**config.mk**
```make
export PLATFORM = ihp-sg13g2
export DESIGN_NAME = xadc_drp_ctrl_flat
export DESIGN_NICKNAME = d
export VERILOG_FILES = /design/src/rtl/xadc_drp_ctrl_if.sv /design/src/rtl/xadc_drp_ctrl.sv /design/src/flat_wrapper.sv
export SDC_FILE = /design/constraint.sdc
export NUM_CORES = 1
export LEC_CHECK = 0
export BUFFER_PORTS_ARGS = -buffer_cell sg13g2_buf_2
export CAP_MARGIN = 20
export CORE_UTILIZATION = 52
export DETAILED_ROUTE_END_ITERATION = 10
export MAX_ROUTING_LAYER = Metal4
export PLACE_DENSITY_LB_ADDON = 0.15
export SYNTH_ARGS = -nofsm -noshare
export SYNTH_HDL_FRONTEND = slang
export SYNTH_SLANG_ARGS = --single-unit
export TNS_END_PERCENT = 10
```
**constraint.sdc**
```tcl
create_clock -name CLK100MHZ -period 1.2 [get_ports CLK100MHZ]
set_clock_uncertainty 0.05 [all_clocks]
set_input_delay 0.12 -clock CLK100MHZ [delete_from_list [all_inputs] [get_ports CLK100MHZ]]
set_output_delay 0.12 -clock CLK100MHZ [all_outputs]
set_load 0.1 [all_outputs]
```
**src/rtl/xadc_drp_ctrl_if.sv**
```systemverilog
// DRP bus between the sequencer (master) and the XADC primitive (slave).
// Latency: none, plain wires; timing is owned by the sequencer.
// Backpressure: the slave stalls the master by withholding drp_drdy_i.
// Ports: drp_den_o/drp_dwe_o/drp_daddr_o/drp_di_o are driven by the master;
//        drp_do_i/drp_drdy_i are returned by the slave.
interface xadc_drp_ctrl_if;
  logic        drp_den_o;
  logic        drp_dwe_o;
  logic [6:0]  drp_daddr_o;
  logic [15:0] drp_di_o;
  logic [15:0] drp_do_i;
  logic        drp_drdy_i;

  modport master (
    output drp_den_o, drp_dwe_o, drp_daddr_o, drp_di_o,
    input  drp_do_i, drp_drdy_i
  );

  modport slave (
    input  drp_den_o, drp_dwe_o, drp_daddr_o, drp_di_o,
    output drp_do_i, drp_drdy_i
  );
endinterface

```
**src/rtl/xadc_drp_ctrl.sv**
```systemverilog
// XADC DRP sequencer: status read per end-of-conversion, shared with host config writes.
// Latency: eoc -> den 1 cycle; drdy -> sample_valid_o / cfg_ack_o 1 cycle.
// Backpressure: one DRP access in flight; one eoc is buffered, further eocs set overrun_o.
// Ports: CLK100MHZ/reset_i clock and sync reset; eoc_i/channel_i from the XADC;
//        cfg_req_i/cfg_addr_i/cfg_data_i/cfg_ack_o host write handshake; drp DRP bus;
//        sample_o/sample_ch_o/sample_valid_o results; busy_o, overrun_o, timeout_o,
//        clr_flags_i status.
module xadc_drp_ctrl #(
  parameter logic [6:0] STATUS_BASE    = 7'h10,
  parameter int         TIMEOUT_CYCLES = 64
) (
  input  logic            CLK100MHZ,
  input  logic            reset_i,
  input  logic            eoc_i,
  input  logic [4:0]      channel_i,
  input  logic            cfg_req_i,
  input  logic [6:0]      cfg_addr_i,
  input  logic [15:0]     cfg_data_i,
  output logic            cfg_ack_o,
  xadc_drp_ctrl_if.master drp,
  output logic [11:0]     sample_o,
  output logic [4:0]      sample_ch_o,
  output logic            sample_valid_o,
  output logic            busy_o,
  output logic            overrun_o,
  output logic            timeout_o,
  input  logic            clr_flags_i
);

  localparam int CNT_W = $clog2(TIMEOUT_CYCLES);
  localparam logic [CNT_W-1:0] CNT_LAST = CNT_W'(TIMEOUT_CYCLES - 1);

  typedef enum logic [1:0] {IDLE, RD_WAIT, WR_WAIT} state_t;

  state_t           state;
  logic             pend_flg;
  logic [4:0]       pend_ch;
  logic [4:0]       cur_ch;
  logic [CNT_W-1:0] tmo_cnt;

  // A fresh eoc in IDLE takes precedence over a buffered one.
  logic [4:0] sel_ch;
  logic [6:0] rd_addr;
  assign sel_ch  = eoc_i ? channel_i : pend_ch;
  assign rd_addr = STATUS_BASE + {2'b00, sel_ch};

  // Status registers carry the sample left-justified; the low nibble is unused.
  logic unused_do_bits;
  assign unused_do_bits = ^drp.drp_do_i[3:0];

  always_ff @(posedge CLK100MHZ) begin
    if (reset_i) begin
      state           <= IDLE;
      pend_flg        <= 1'b0;
      pend_ch         <= '0;
      cur_ch          <= '0;
      tmo_cnt         <= '0;
      cfg_ack_o       <= 1'b0;
      drp.drp_den_o   <= 1'b0;
      drp.drp_dwe_o   <= 1'b0;
      drp.drp_daddr_o <= '0;
      drp.drp_di_o    <= '0;
      sample_o        <= '0;
      sample_ch_o     <= '0;
      sample_valid_o  <= 1'b0;
      busy_o          <= 1'b0;
      overrun_o       <= 1'b0;
      timeout_o       <= 1'b0;
    end else begin
      drp.drp_den_o  <= 1'b0;
      drp.drp_dwe_o  <= 1'b0;
      sample_valid_o <= 1'b0;
      cfg_ack_o      <= 1'b0;

      // Set events are assigned after the clear so they win a same-cycle tie.
      if (clr_flags_i) begin
        overrun_o <= 1'b0;
        timeout_o <= 1'b0;
      end
      if (eoc_i && pend_flg) overrun_o <= 1'b1;

      // Buffer every eoc; IDLE clears the flag again when it launches directly.
      if (eoc_i) begin
        pend_flg <= 1'b1;
        pend_ch  <= channel_i;
      end

      case (state)
        IDLE: begin
          tmo_cnt <= '0;
          if (eoc_i || pend_flg) begin
            state           <= RD_WAIT;
            busy_o          <= 1'b1;
            drp.drp_den_o   <= 1'b1;
            drp.drp_daddr_o <= rd_addr;
            cur_ch          <= sel_ch;
            pend_flg        <= 1'b0;
          end else if (cfg_req_i) begin
            state           <= WR_WAIT;
            busy_o          <= 1'b1;
            drp.drp_den_o   <= 1'b1;
            drp.drp_dwe_o   <= 1'b1;
            drp.drp_daddr_o <= cfg_addr_i;
            drp.drp_di_o    <= cfg_data_i;
          end
        end

        RD_WAIT: begin
          if (drp.drp_drdy_i) begin
            sample_o       <= drp.drp_do_i[15:4];
            sample_ch_o    <= cur_ch;
            sample_valid_o <= 1'b1;
            state          <= IDLE;
            busy_o         <= 1'b0;
          end else if (tmo_cnt == CNT_LAST) begin
            timeout_o <= 1'b1;
            state     <= IDLE;
            busy_o    <= 1'b0;
          end else begin
            tmo_cnt <= tmo_cnt + CNT_W'(1);
          end
        end

        WR_WAIT: begin
          // An aborted write still acks so the host handshake always closes.
          if (drp.drp_drdy_i) begin
            cfg_ack_o <= 1'b1;
            state     <= IDLE;
            busy_o    <= 1'b0;
          end else if (tmo_cnt == CNT_LAST) begin
            cfg_ack_o <= 1'b1;
            timeout_o <= 1'b1;
            state     <= IDLE;
            busy_o    <= 1'b0;
          end else begin
            tmo_cnt <= tmo_cnt + CNT_W'(1);
          end
        end

        default: begin
          state  <= IDLE;
          busy_o <= 1'b0;
        end
      endcase
    end
  end

endmodule
```
**src/flat_wrapper.sv**
```systemverilog
// flat-port wrapper written by rule: the top's interface ports become plain ports
module xadc_drp_ctrl_flat 
#(
  parameter logic [6:0] STATUS_BASE    = 7'h10,
  parameter int         TIMEOUT_CYCLES = 64
)
  (CLK100MHZ, reset_i, eoc_i, channel_i, cfg_req_i, cfg_addr_i, cfg_data_i, cfg_ack_o, sample_o, sample_ch_o, sample_valid_o, busy_o, overrun_o, timeout_o, clr_flags_i, drp_drp_den_o, drp_drp_dwe_o, drp_drp_daddr_o, drp_drp_di_o, drp_drp_do_i, drp_drp_drdy_i);
  xadc_drp_ctrl_if drp_i ();
  input  logic CLK100MHZ;
  input  logic reset_i;
  input  logic eoc_i;
  input  logic [4:0] channel_i;
  input  logic cfg_req_i;
  input  logic [6:0] cfg_addr_i;
  input  logic [15:0] cfg_data_i;
  output logic cfg_ack_o;
  output logic [11:0] sample_o;
  output logic [4:0] sample_ch_o;
  output logic sample_valid_o;
  output logic busy_o;
  output logic overrun_o;
  output logic timeout_o;
  input  logic clr_flags_i;
  output wire logic [$bits(drp_i.drp_den_o)-1:0] drp_drp_den_o;
  output wire logic [$bits(drp_i.drp_dwe_o)-1:0] drp_drp_dwe_o;
  output wire logic [$bits(drp_i.drp_daddr_o)-1:0] drp_drp_daddr_o;
  output wire logic [$bits(drp_i.drp_di_o)-1:0] drp_drp_di_o;
  input wire logic [$bits(drp_i.drp_do_i)-1:0] drp_drp_do_i;
  input wire logic [$bits(drp_i.drp_drdy_i)-1:0] drp_drp_drdy_i;
  assign drp_drp_den_o = drp_i.drp_den_o;
  assign drp_drp_dwe_o = drp_i.drp_dwe_o;
  assign drp_drp_daddr_o = drp_i.drp_daddr_o;
  assign drp_drp_di_o = drp_i.drp_di_o;
  assign drp_i.drp_do_i = drp_drp_do_i;
  assign drp_i.drp_drdy_i = drp_drp_drdy_i;
  xadc_drp_ctrl #(.STATUS_BASE(STATUS_BASE), .TIMEOUT_CYCLES(TIMEOUT_CYCLES)) u_core (.CLK100MHZ(CLK100MHZ), .reset_i(reset_i), .eoc_i(eoc_i), .channel_i(channel_i), .cfg_req_i(cfg_req_i), .cfg_addr_i(cfg_addr_i), .cfg_data_i(cfg_data_i), .cfg_ack_o(cfg_ack_o), .drp(drp_i), .sample_o(sample_o), .sample_ch_o(sample_ch_o), .sample_valid_o(sample_valid_o), .busy_o(busy_o), .overrun_o(overrun_o), .timeout_o(timeout_o), .clr_flags_i(clr_flags_i));
endmodule
```
==> results of run 1 <==
## cell usage after synthesis (4+ instances only)
cell type | count | area (sq um)
buf_2 | 4 | 36.3
nor2_1 | 17 | 123
dfrbpq_1 | 66 | 3230
buf_4 | 4 | 58.1
buf_1 | 10 | 72.6
nand3b_1 | 6 | 76.2
a21oi_1 | 52 | 472
nor2b_1 | 5 | 45.4
mux2_1 | 5 | 90.7
inv_1 | 5 | 27.2
nand2b_1 | 13 | 118
nand2_1 | 76 | 552
nor3_1 | 8 | 72.6
o21ai_1 | 6 | 54.4
xnor2_1 | 4 | 58.1
## power groups by stage
stage / logic (uW) / clock network (uW) / registers [uW]
2_1_floorplan: 221 / 0 / 3430
3_3_place_gp: 619 / 0 / 3170
3_5_place_dp: 627 / 0 / 3180
4_1_cts: 703 / 1700 / 3150
5_1_grt: 760 / 1810 / 3150
6_report: 710 / 1680 / 3150
## layout by cell type, fill, tap and decap left out
cell           synthesis  routed
buf_2                  4      98
nand2_1               76      76
dfrbpq_1              66      66
tiehi                  1      66
a21oi_1               52      52
dlygate4sd3_1          0      37
inv_1                  5      19
buf_1                 10      19
nor2_1                17      17
buf_8                  3      16
nand2b_1              13      13
nor3_1                 8       8
nand3b_1               6       6
o21ai_1                6       6
mux2_1                 5       5
nor2b_1                5       5
xnor2_1                4       4
nor2_2                 3       3
nor4_1                 3       3
or2_1                  3       3
a221oi_1               3       3
a22oi_1                3       3
nand3_1                2       2
and3_1                 3       2
and2_1                 2       2
and3_2                 0       1
or2_2                  1       1
and4_1                 1       1
buf_4                  4       1
## logic make-up (layout without fill, tap and decap cells)
logic type | Yosys count | in the layout | share of synthesized area
simple gates | 143 | 143 | 0.217
flops | 66 | 66 | 0.595
compound gates | 64 | 64 | 0.111
buf+inv | 26 | 190 | 0.0487
mux | 5 | 5 | 0.0167
xor+xnor | 4 | 4 | 0.0107
other cells | 1 | 66 | 0.00134
## flip-flops by register name (all words and copies together), names as in the netlist, 2 cells and up
name and flops:
u_core.cur_ch 5, u_core.sample_o 12, u_core.sample_ch_o 5, u_core.drp.drp_di_o 16, u_core.pend_ch 5, u_core.drp.drp_daddr_o 7, u_core.tmo_cnt 6, u_core.state 2
## critical path, stage by stage, from the launching register on
cell and delay [ps]:
dfrbpq_1 240, nand2b_1 150, or2_1 180, buf_2 160, nand2_1 100, a21oi_1 110
## path summary, 6_finish.rpt
check / startpoint / end / slack [ps] / cells past startpoint
worst max-delay path: u_core.state[1]$_SDFFE_PP0P_ / u_core.sample_o[8]$_SDFFE_PP0P_ / 70 / 5
worst min-delay path: cfg_addr_i[5] / u_core.drp.drp_daddr_o[5]$_SDFFE_PP0P_ / 9 / 4
worst max register to register: u_core.state[1]$_SDFFE_PP0P_ / u_core.sample_o[8]$_SDFFE_PP0P_ / 70 / 5
worst min register to register: u_core.cur_ch[2]$_SDFFE_PP0P_ / u_core.sample_ch_o[2]$_SDFFE_PP0P_ / 240 / 2
## repair_timing
item                                    CTS  global route
endpoints found under the setup margin    0             2
gates resized for setup                   0             2
endpoints found under the hold margin    39             0
hold buffers                             37             0
## metal layers
metal   vias to the layer above  routed length [microns]  part of all wire  track usage
Metal1                     1464                        -                 -            -
Metal2                     1250                     7060              0.60        0.249
Metal3                       50                     4440              0.38        0.116
Metal4                        0                      236             0.020     0.000979
Metal5                        -                        0                 0            -
## layout make-up
cell class	count	area, sq um	share of cell area
clock buffer	17	392	0.0504
multi-input combinational	216	1930	0.248
sequential	66	3230	0.416
clock inverter	14	76.2	0.00981
inverter	5	27.2	0.00350
timing repair buffer	154	1630	0.210
tie	66	479	0.0617
## per-stage QoR
step,hold WS [ps],std cells
6_report,9.48,538
5_1_grt,5.99,538
4_1_cts,1.87,538
3_5_place_dp,238,470
3_3_place_gp,232,469
2_1_floorplan,176,374
==> flow_metrics.tcl, run 1 <==
set metrics [dict create \
    route.antenna.remaining_nets 0 \
    post-cts-setup-buffer-count 0 \
    setup_total_negative_slack_ps 0 \
    taps 0 \
    ys_dominant_reg_cell "dfrbpq_1" \
    report.final.hold_viol_count 0 \
    cellLeakagePower_uw 0.196 \
    synth_warn 1 \
    initial_core_util 0.544 \
    numCtsBuffers 17 \
    preCtsSetupSlack_ps 92.6 \
    violations "fanout limit" \
    placement.io_buffers 92 \
    irDropWorstVdd_mv 7.81 \
    die-area_sq_um 18800 \
    min-delay-path-class "input pin to flip-flop" \
    drt_wl_total_mm 11.7 \
    htreeDepth 4 \
    cts_tree "done" \
    worst_setup_path_end_kind "flip-flop" \
    routed_via_density 5.14 \
    globalRouteTotalUtil 0.121 \
    detail_route.iter0.violations 175 \
    drive_gt1_frac 0.223 \
    num_vias 2764 \
    design.portCount 97 \
    total_chip_power_uw 5530 \
    dpl_cell_area_sq_um 6700 \
    min_period_over_period 0.940 \
    area_delta_synth_final_pct 42.9 \
    finalCriticalPeriod_ps 1130 \
    seq_power_share 0.569 \
    first_pass_iters 4 \
    n_antenna_cell 0 \
    hpwl_dp_mm 8.34 \
    power.combinational.fraction 0.128 \
    setup_violations 0 \
    root_buffer "buf_4" \
    maxSlewViolCount 0 \
    grt_antenna_before_repair 0 \
    fanout_violations 1 \
    switching_power_uw 1150 \
    worst_ep_required_time_ps 1350 \
    timing.critical_path.arrival_ps 1280 \
    power_switching_share 0.208 \
    grt_pass1_wl_mm 18.5 \
    wire_per_inst_microns 21.8 \
    post-route-drc-count 0 \
    startpoint_to_endpoint_class_of_the_critical_path "flip-flop to flip-flop" \
    cellInternalPower_uw 4380 \
    postLayoutSetupSlackWorst_ps 71.6 \
    cts.sinks 66 \
    rsz0062_at_grt "no" \
    via_count_of_the_first_global_routing_pass 2838 \
    gr-total-overflow 0 \
    clk_pin_slew_ps 30 \
    finalWeightedCongestion 0.638 \
    synth-seq-cells 66 \
    postSynthAreaPerCell_sq_um 17.6 \
    grt_max_degree 17 \
    relSlewSlack 0.910 \
    number_of_filler_cells_placed_in_the_layout 421 \
    maxCapViolCount 0 \
    non_filler_cell_area_final_sq_um 7770 \
    placement_rows 26 \
    ys_types 27 \
    placeableCoreArea_sq_um 10000 \
    worst_skew_pair.late_latency_ps 330 \
    power.clock.fraction 0.303 \
    power_density_nw_per_um2 712 \
    design.final.nets 576 \
    worst_slew_pin_slew_ps 225 \
    final_core_utilization 0.777 \
    run_status "finished with violations" \
    synthesis.instances 309 \
    synth.cell_area_sq_um 5440 \
    worstSetupStartpointType "flip-flop" \
    clock_path_buffers 2 \
    critical_path_peak_fanout 8 \
    overall_die_height_microns 137 \
    fmax_mhz 886 \
    synth_seq_area_share 0.595 \
    chipWidth_microns 137 \
]
(Power assumes the default switching activity.)
==> run 2, diff against run 1 <==
Settings changed: CORE_MARGIN set to 22.
Clock period 1.2 ns to 1.1 ns, I/O delays scaled along.
==> run 2 against run 1 <==
Net effect:
- the flow still finishes with violations (fanout limit)
- cell area is 1.2% higher
- first-iteration DRC count fell by 18%
- sequential cell count unchanged
- sequential share of layout area shrank 0.46 points
- die area up 14%
- maximum frequency rose by 10%
- clock power up 10%
- combinational power rose by 12%
- routed wire length increased by 6.0%
- via count is 1.0% higher
- sequential power up 9.2%
- register-to-register slack is essentially flat
- critical endpoint unchanged
- largest cell class unchanged
==> flow_metrics.tcl, run 2 (same netlist as run 1, synthesis figures left out) <==
set metrics [dict create \
    report.final.hold_viol_count 0 \
    fmax_mhz 978 \
    worst_ep_required_time_ps 1240 \
    placement_rows 26 \
    dpl_cell_area_sq_um 6740 \
    grt_pass1_wl_mm 19.2 \
    finalCriticalPeriod_ps 1020 \
    worstSetupStartpointType "flip-flop" \
    rsz0062_at_grt "no" \
    ff2ff_setup_slack_ps 80 \
    num_vias 2793 \
    worst_slew_pin_slew_ps 233 \
    gr-total-overflow 0 \
    placeableCoreArea_sq_um 10000 \
    drive_gt1_frac 0.232 \
    drt_wl_total_mm 12.4 \
    reg_top3 "u_core.drp.drp_di_o: 16 flops, u_core.sample_o: 12 flops, u_core.drp.drp_daddr_o: 7 flops" \
    dr_wl_metal4_microns 547 \
    die-area_sq_um 21400 \
    detail_route.iter0.violations 144 \
    setup_violations 0 \
    maxSlewViolCount 0 \
    clock_path_buffers 2 \
    cellLeakagePower_uw 0.185 \
    design.portCount 97 \
    mostFrequentLayoutCells "97 x buf_2, 76 x nand2_1, 66 x tiehi, 64 x dfrbpq_1, 52 x a21oi_1" \
    route.metal3.wl_mm 4.69 \
    critical_path_peak_fanout 8 \
    via_count_of_the_first_global_routing_pass 2840 \
    worst_skew_pair.late_latency_ps 330 \
    taps 0 \
    n_antenna_cell 0 \
    design.final.nets 585 \
    post-route-drc-count 0 \
    grt_antenna_before_repair 0 \
    power_density_nw_per_um2 773 \
    violations "fanout limit" \
    startpoint_to_endpoint_class_of_the_critical_path "flip-flop to flip-flop" \
    relSlewSlack 0.907 \
    wire_per_inst_microns 22.7 \
    non_filler_cell_area_final_sq_um 7870 \
    initial_core_util 0.544 \
    setup_total_negative_slack_ps 0 \
    hpwl_dp_mm 8.96 \
    timing.critical_path.arrival_ps 1170 \
    numCtsBuffers 17 \
    root_buffer "buf_4" \
    overall_die_height_microns 146 \
    grt_max_degree 17 \
    irDropWorstVdd_mv 9.07 \
    globalRouteTotalUtil 0.113 \
    min-delay-path-class "input pin to flip-flop" \
    finalWeightedCongestion 0.681 \
    first_pass_iters 4 \
    maxCapViolCount 0 \
    fanout_violations 1 \
    largest-register "u_core.drp.drp_di_o" \
    cts.sinks 66 \
    area_delta_synth_final_pct 44.7 \
    worst_setup_path_end_kind "flip-flop" \
    htreeDepth 4 \
    mostFrequentLayoutCell "buf_2" \
    cts_tree "done" \
    largest_register_ffs 16 \
    chipWidth_microns 146 \
    fin_worst_hold_slack_ps 16.5 \
    placement.io_buffers 92 \
    route.antenna.remaining_nets 0 \
    wl_metal2_mm 7.20 \
    routed_via_density 5.11 \
    min_period_over_period 0.929 \
    final_core_utilization 0.786 \
    fin_cells 547 \
    run_status "finished with violations" \
    clk_pin_slew_ps 30 \
    placed_cells 474 \
]
## run 2: stage by stage
step / total power [uW] / setup WS, ps
floorplan: 3980 / 147
global placement: 4150 / 60.0
finish: 6080 / 77.9
CTS: 6080 / 11.0
detailed placement: 4160 / 27.5
global route: 6270 / 6.02
## run 2: layout make-up
| class | instances | area (sq um) |
|---|---|---|
| Timing Repair Buffer | 163 | 1720 |
| Clock buffer | 17 | 392 |
| Tie cell | 66 | 479 |
| Sequential cell | 66 | 3240 |
| Clock inverter | 14 | 76.2 |
| Multi-Input combinational cell | 216 | 1940 |
| Fill cell | 435 | 2140 |
| Inverter | 5 | 27.2 |
## run 2: worst paths after layout
path	to	cells past startpoint	startpoint
setup / recovery	u_core.sample_o[8]$_SDFFE_PP0P_	5	u_core.state[1]$_SDFFE_PP0P_
hold / removal	u_core.cfg_ack_o$_SDFF_PP0_	3	drp_drp_drdy_i
setup reg to reg	u_core.sample_o[8]$_SDFFE_PP0P_	5	u_core.state[1]$_SDFFE_PP0P_
hold reg to reg	u_core.drp.drp_di_o[13]$_SDFFE_PP0P_	2	u_core.drp.drp_di_o[13]$_SDFFE_PP0P_
## run 2: worst max-delay path, stage by stage, from the launching register on
cell and delay (ps):
dfrbpq_1 240, nand2b_2 140, or2_2 130, buf_4 130, nand2_1 90, a21oi_1 110
## run 2: per-layer routing
metal	track usage	share of wire
Metal4	0.00411	0.044
Metal3	0.109	0.38
Metal5	-	0
Metal2	0.229	0.58
## run 2: what timing repair did
action,in CTS,in global routing
resized for setup,0,8
hold buffers,37,0
setup buffers,0,5
hold endpoints to repair,41,0
setup endpoints to repair,0,32
## run 2: report_power, final
part	total [uW]	internal (uW)	switching, uW
sequential	3440	3400	41.9
combinational	796	270	526
clock	1850	1130	716
==> run 3, diff against run 2 <==
Settings changed: CORE_UTILIZATION 52 to 53, CTS_BUF_LIST set to sg13g2_buf_8.
==> run 3 against run 2 <==
Net effect:
- the run still ends with fanout limit unresolved
- register-to-register slack improved by 20 ps
- final cell count is 7.5% lower
- non-clock buffer count decreased by 41
- count of clock-buffer cells in the layout is the same
- sequential power is essentially flat
- cell area down 7.9%
- die area down 1.3%
- critical path depth stayed put
- largest cell class unchanged
- global-route usage fell by 1.4 points
==> flow_metrics.tcl, run 3 (same netlist as run 1, synthesis figures left out) <==
set metrics [dict create \
    run_status "finished with violations" \
    violations "fanout limit" \
    min_from "cfg_data_i[10]" \
    setup_violations 0 \
    placement.io_buffers 92 \
    postLayoutSetupSlackWorst_ps 94.8 \
    worstSetupStartpointType "flip-flop" \
    mostFrequentLayoutCell "buf_2" \
    first_pass_iters 4 \
    num_vias 2481 \
    placeableCoreArea_sq_um 9910 \
    crit_chain "or2_2 -> o21ai_1 -> buf_2 -> nor2_1 -> a221oi_1" \
    relSlewSlack 0.906 \
    fanout_violations 1 \
    routed_via_density 4.90 \
    fin_cells 506 \
    die-area_sq_um 21100 \
    design.portCount 97 \
    irDropWorstVdd_mv 10.5 \
    preCtsSetupSlack_ps 39.6 \
    ff2ff_setup_slack_ps 90 \
    min-delay-path-class "input pin to flip-flop" \
    worst-path-buf-inv 1 \
    worst_setup_path_end_kind "flip-flop" \
    finalCriticalPeriod_ps 1010 \
    detail_route.iter0.violations 125 \
    area_delta_synth_final_pct 33.2 \
    worst_slew_pin_slew_ps 236 \
    maxSlewViolCount 0 \
    power_density_nw_per_um2 825 \
    min_period_over_period 0.914 \
    overall_die_height_microns 145 \
    power.clock.fraction 0.308 \
    grt_antenna_before_repair 0 \
    worstReg2RegEnd "u_core.drp.drp_daddr_o[4]$_SDFFE_PP0P_" \
    multiInputGateArea_sq_um 1930 \
    grt_pass1_wl_mm 17.0 \
    placement_rows 26 \
    whs_endpoint "u_core.drp.drp_di_o[10]$_SDFFE_PP0P_" \
    cts_tree "done" \
    gr-total-overflow 0 \
    hold-path-cell-count 3 \
    finalWeightedCongestion 0.656 \
    critical_path_peak_fanout 8 \
    path_delay_family "compound AO/OA/AOI/OAI gates" \
    reg_top3 "u_core.drp.drp_di_o: 16 flops, u_core.sample_o: 12 flops, u_core.drp.drp_daddr_o: 7 flops" \
    taps 0 \
    grt_max_degree 17 \
    report.final.hold_viol_count 0 \
    clk_pin_slew_ps 30 \
    largest_register_ffs 16 \
    hpwl_dp_mm 8.82 \
    root_buffer "buf_8" \
    power_switching_share 0.205 \
    cellLeakagePower_uw 0.205 \
    n_antenna_cell 0 \
    worst_skew_pair.late_latency_ps 220 \
    number_of_filler_cells_placed_in_the_layout 478 \
    drive_gt1_frac 0.247 \
    worst_ep_required_time_ps 1130 \
    route.antenna.remaining_nets 0 \
    placed_cells 473 \
    critical_path.max_stage_delay_ps 200 \
    timing.critical_path.arrival_ps 1030 \
    wire_per_inst_microns 21.4 \
    power.combinational.fraction 0.117 \
    crit-reg2reg-launch "u_core.pend_flg$_SDFF_PP0_" \
    via_count_of_the_first_global_routing_pass 2600 \
    drt_wl_total_mm 10.8 \
    maxCapViolCount 0 \
    numCtsBuffers 17 \
    startpoint_to_endpoint_class_of_the_critical_path "flip-flop to flip-flop" \
    post-cts-setup-buffer-count 0 \
    clock_path_buffers 2 \
    htreeDepth 4 \
    cts.sinks 66 \
    initial_core_util 0.549 \
    slowest_stage "dfrbpq_1" \
    chipWidth_microns 145 \
    rsz0062_at_grt "yes" \
    cellInternalPower_uw 4750 \
    design.final.nets 544 \
    mostFrequentLayoutCells "100 x buf_2, 76 x nand2_1, 66 x tiehi, 64 x dfrbpq_1, 52 x a21oi_1" \
    fmax_mhz 995 \
    seq_power_share 0.575 \
    post-route-drc-count 0 \
    globalRouteTotalUtil 0.0996 \
    switching_power_uw 1220 \
    timing.reg2reg.worst_path_depth 5 \
    largest-register "u_core.drp.drp_di_o" \
    register_area_sq_um 3240 \
]
-- run 3: cell types whose count changed in the layout (fill, tap and decap cells not counted), moves of 3 or more --
cell	previous run	this run
buf_2	97	100
buf_4	4	1
dlygate4sd3_1	37	2
buf_1	26	19
-- run 3: worst reg2reg max path: cells and delay by family (launching register included) --
kind / cells / stage delay, ps
flops: 1 / 200
buf+inv: 1 / 160
compound gates: 2 / 260
simple gates: 2 / 200
-- run 3: what timing repair did --
| item | in CTS | in global routing |
|---|---|---|
| gates resized for setup | 0 | 4 |
| endpoints found under the hold margin | 0 | 2 |
| hold buffers | 0 | 2 |
| endpoints found under the setup margin | 0 | 15 |
-- run 3: power groups by stage --
stage / clock network [uW] / registers, uW / logic [uW]
final: 1840 / 3440 / 698
after global routing: 1970 / 3440 / 748
after CTS: 1870 / 3440 / 694
after detailed placement: 0 / 3460 / 691
after global placement: 0 / 3460 / 682
after floorplan: 0 / 3740 / 241
-- run 3: layer usage --
| metal | routed length (microns) | global-route usage |
|---|---|---|
| Metal4 | 111 | 0 |
| Metal3 | 4290 | 0.101 |
| Metal2 | 6450 | 0.197 |
| Metal5 | 0 | - |
-- run 3: worst max-delay path by stage --
stage / startpoint / end / slack (ps) / cells after the start
after global routing: u_core.state[1]$_SDFFE_PP0P_ / u_core.drp.drp_di_o[3]$_SDFFE_PP0P_ / -4 / 5
final: u_core.pend_flg$_SDFF_PP0_ / u_core.drp.drp_daddr_o[4]$_SDFFE_PP0P_ / 90 / 5
after floorplan: u_core.state[0]$_SDFFE_PP0P_ / u_core.sample_ch_o[0]$_SDFFE_PP0P_ / 150 / 6
after global placement: u_core.state[0]$_SDFFE_PP0P_ / u_core.drp.drp_di_o[1]$_SDFFE_PP0P_ / 70 / 5
after CTS: u_core.pend_flg$_SDFF_PP0_ / u_core.drp.drp_daddr_o[4]$_SDFFE_PP0P_ / 20 / 5
after detailed placement: u_core.state[0]$_SDFFE_PP0P_ / u_core.drp.drp_di_o[3]$_SDFFE_PP0P_ / 40 / 5
-- run 3: per-stage QoR --
stage	area, sq um	hold WS, ps	TNS, ps	power [uW]	utilization
6_report	7240	11.9	0	5980	0.731
5_1_grt	7240	1.31	-4.32	6160	0.731
4_1_cts	7200	1.63	0	6010	0.727
3_5_place_dp	6730	233	0	4160	0.679
3_3_place_gp	6730	229	0	4140	0.679
2_1_floorplan	5910	166	0	3980	-
-- run 3: cell type report --
cell class / count / area share
sequential: 66 / 0.447
multi-input combinational: 216 / 0.267
timing repair buffer: 122 / 0.151
tie: 66 / 0.0661
clock buffer: 17 / 0.0554
clock inverter: 14 / 0.0105
inverter: 5 / 0.00376
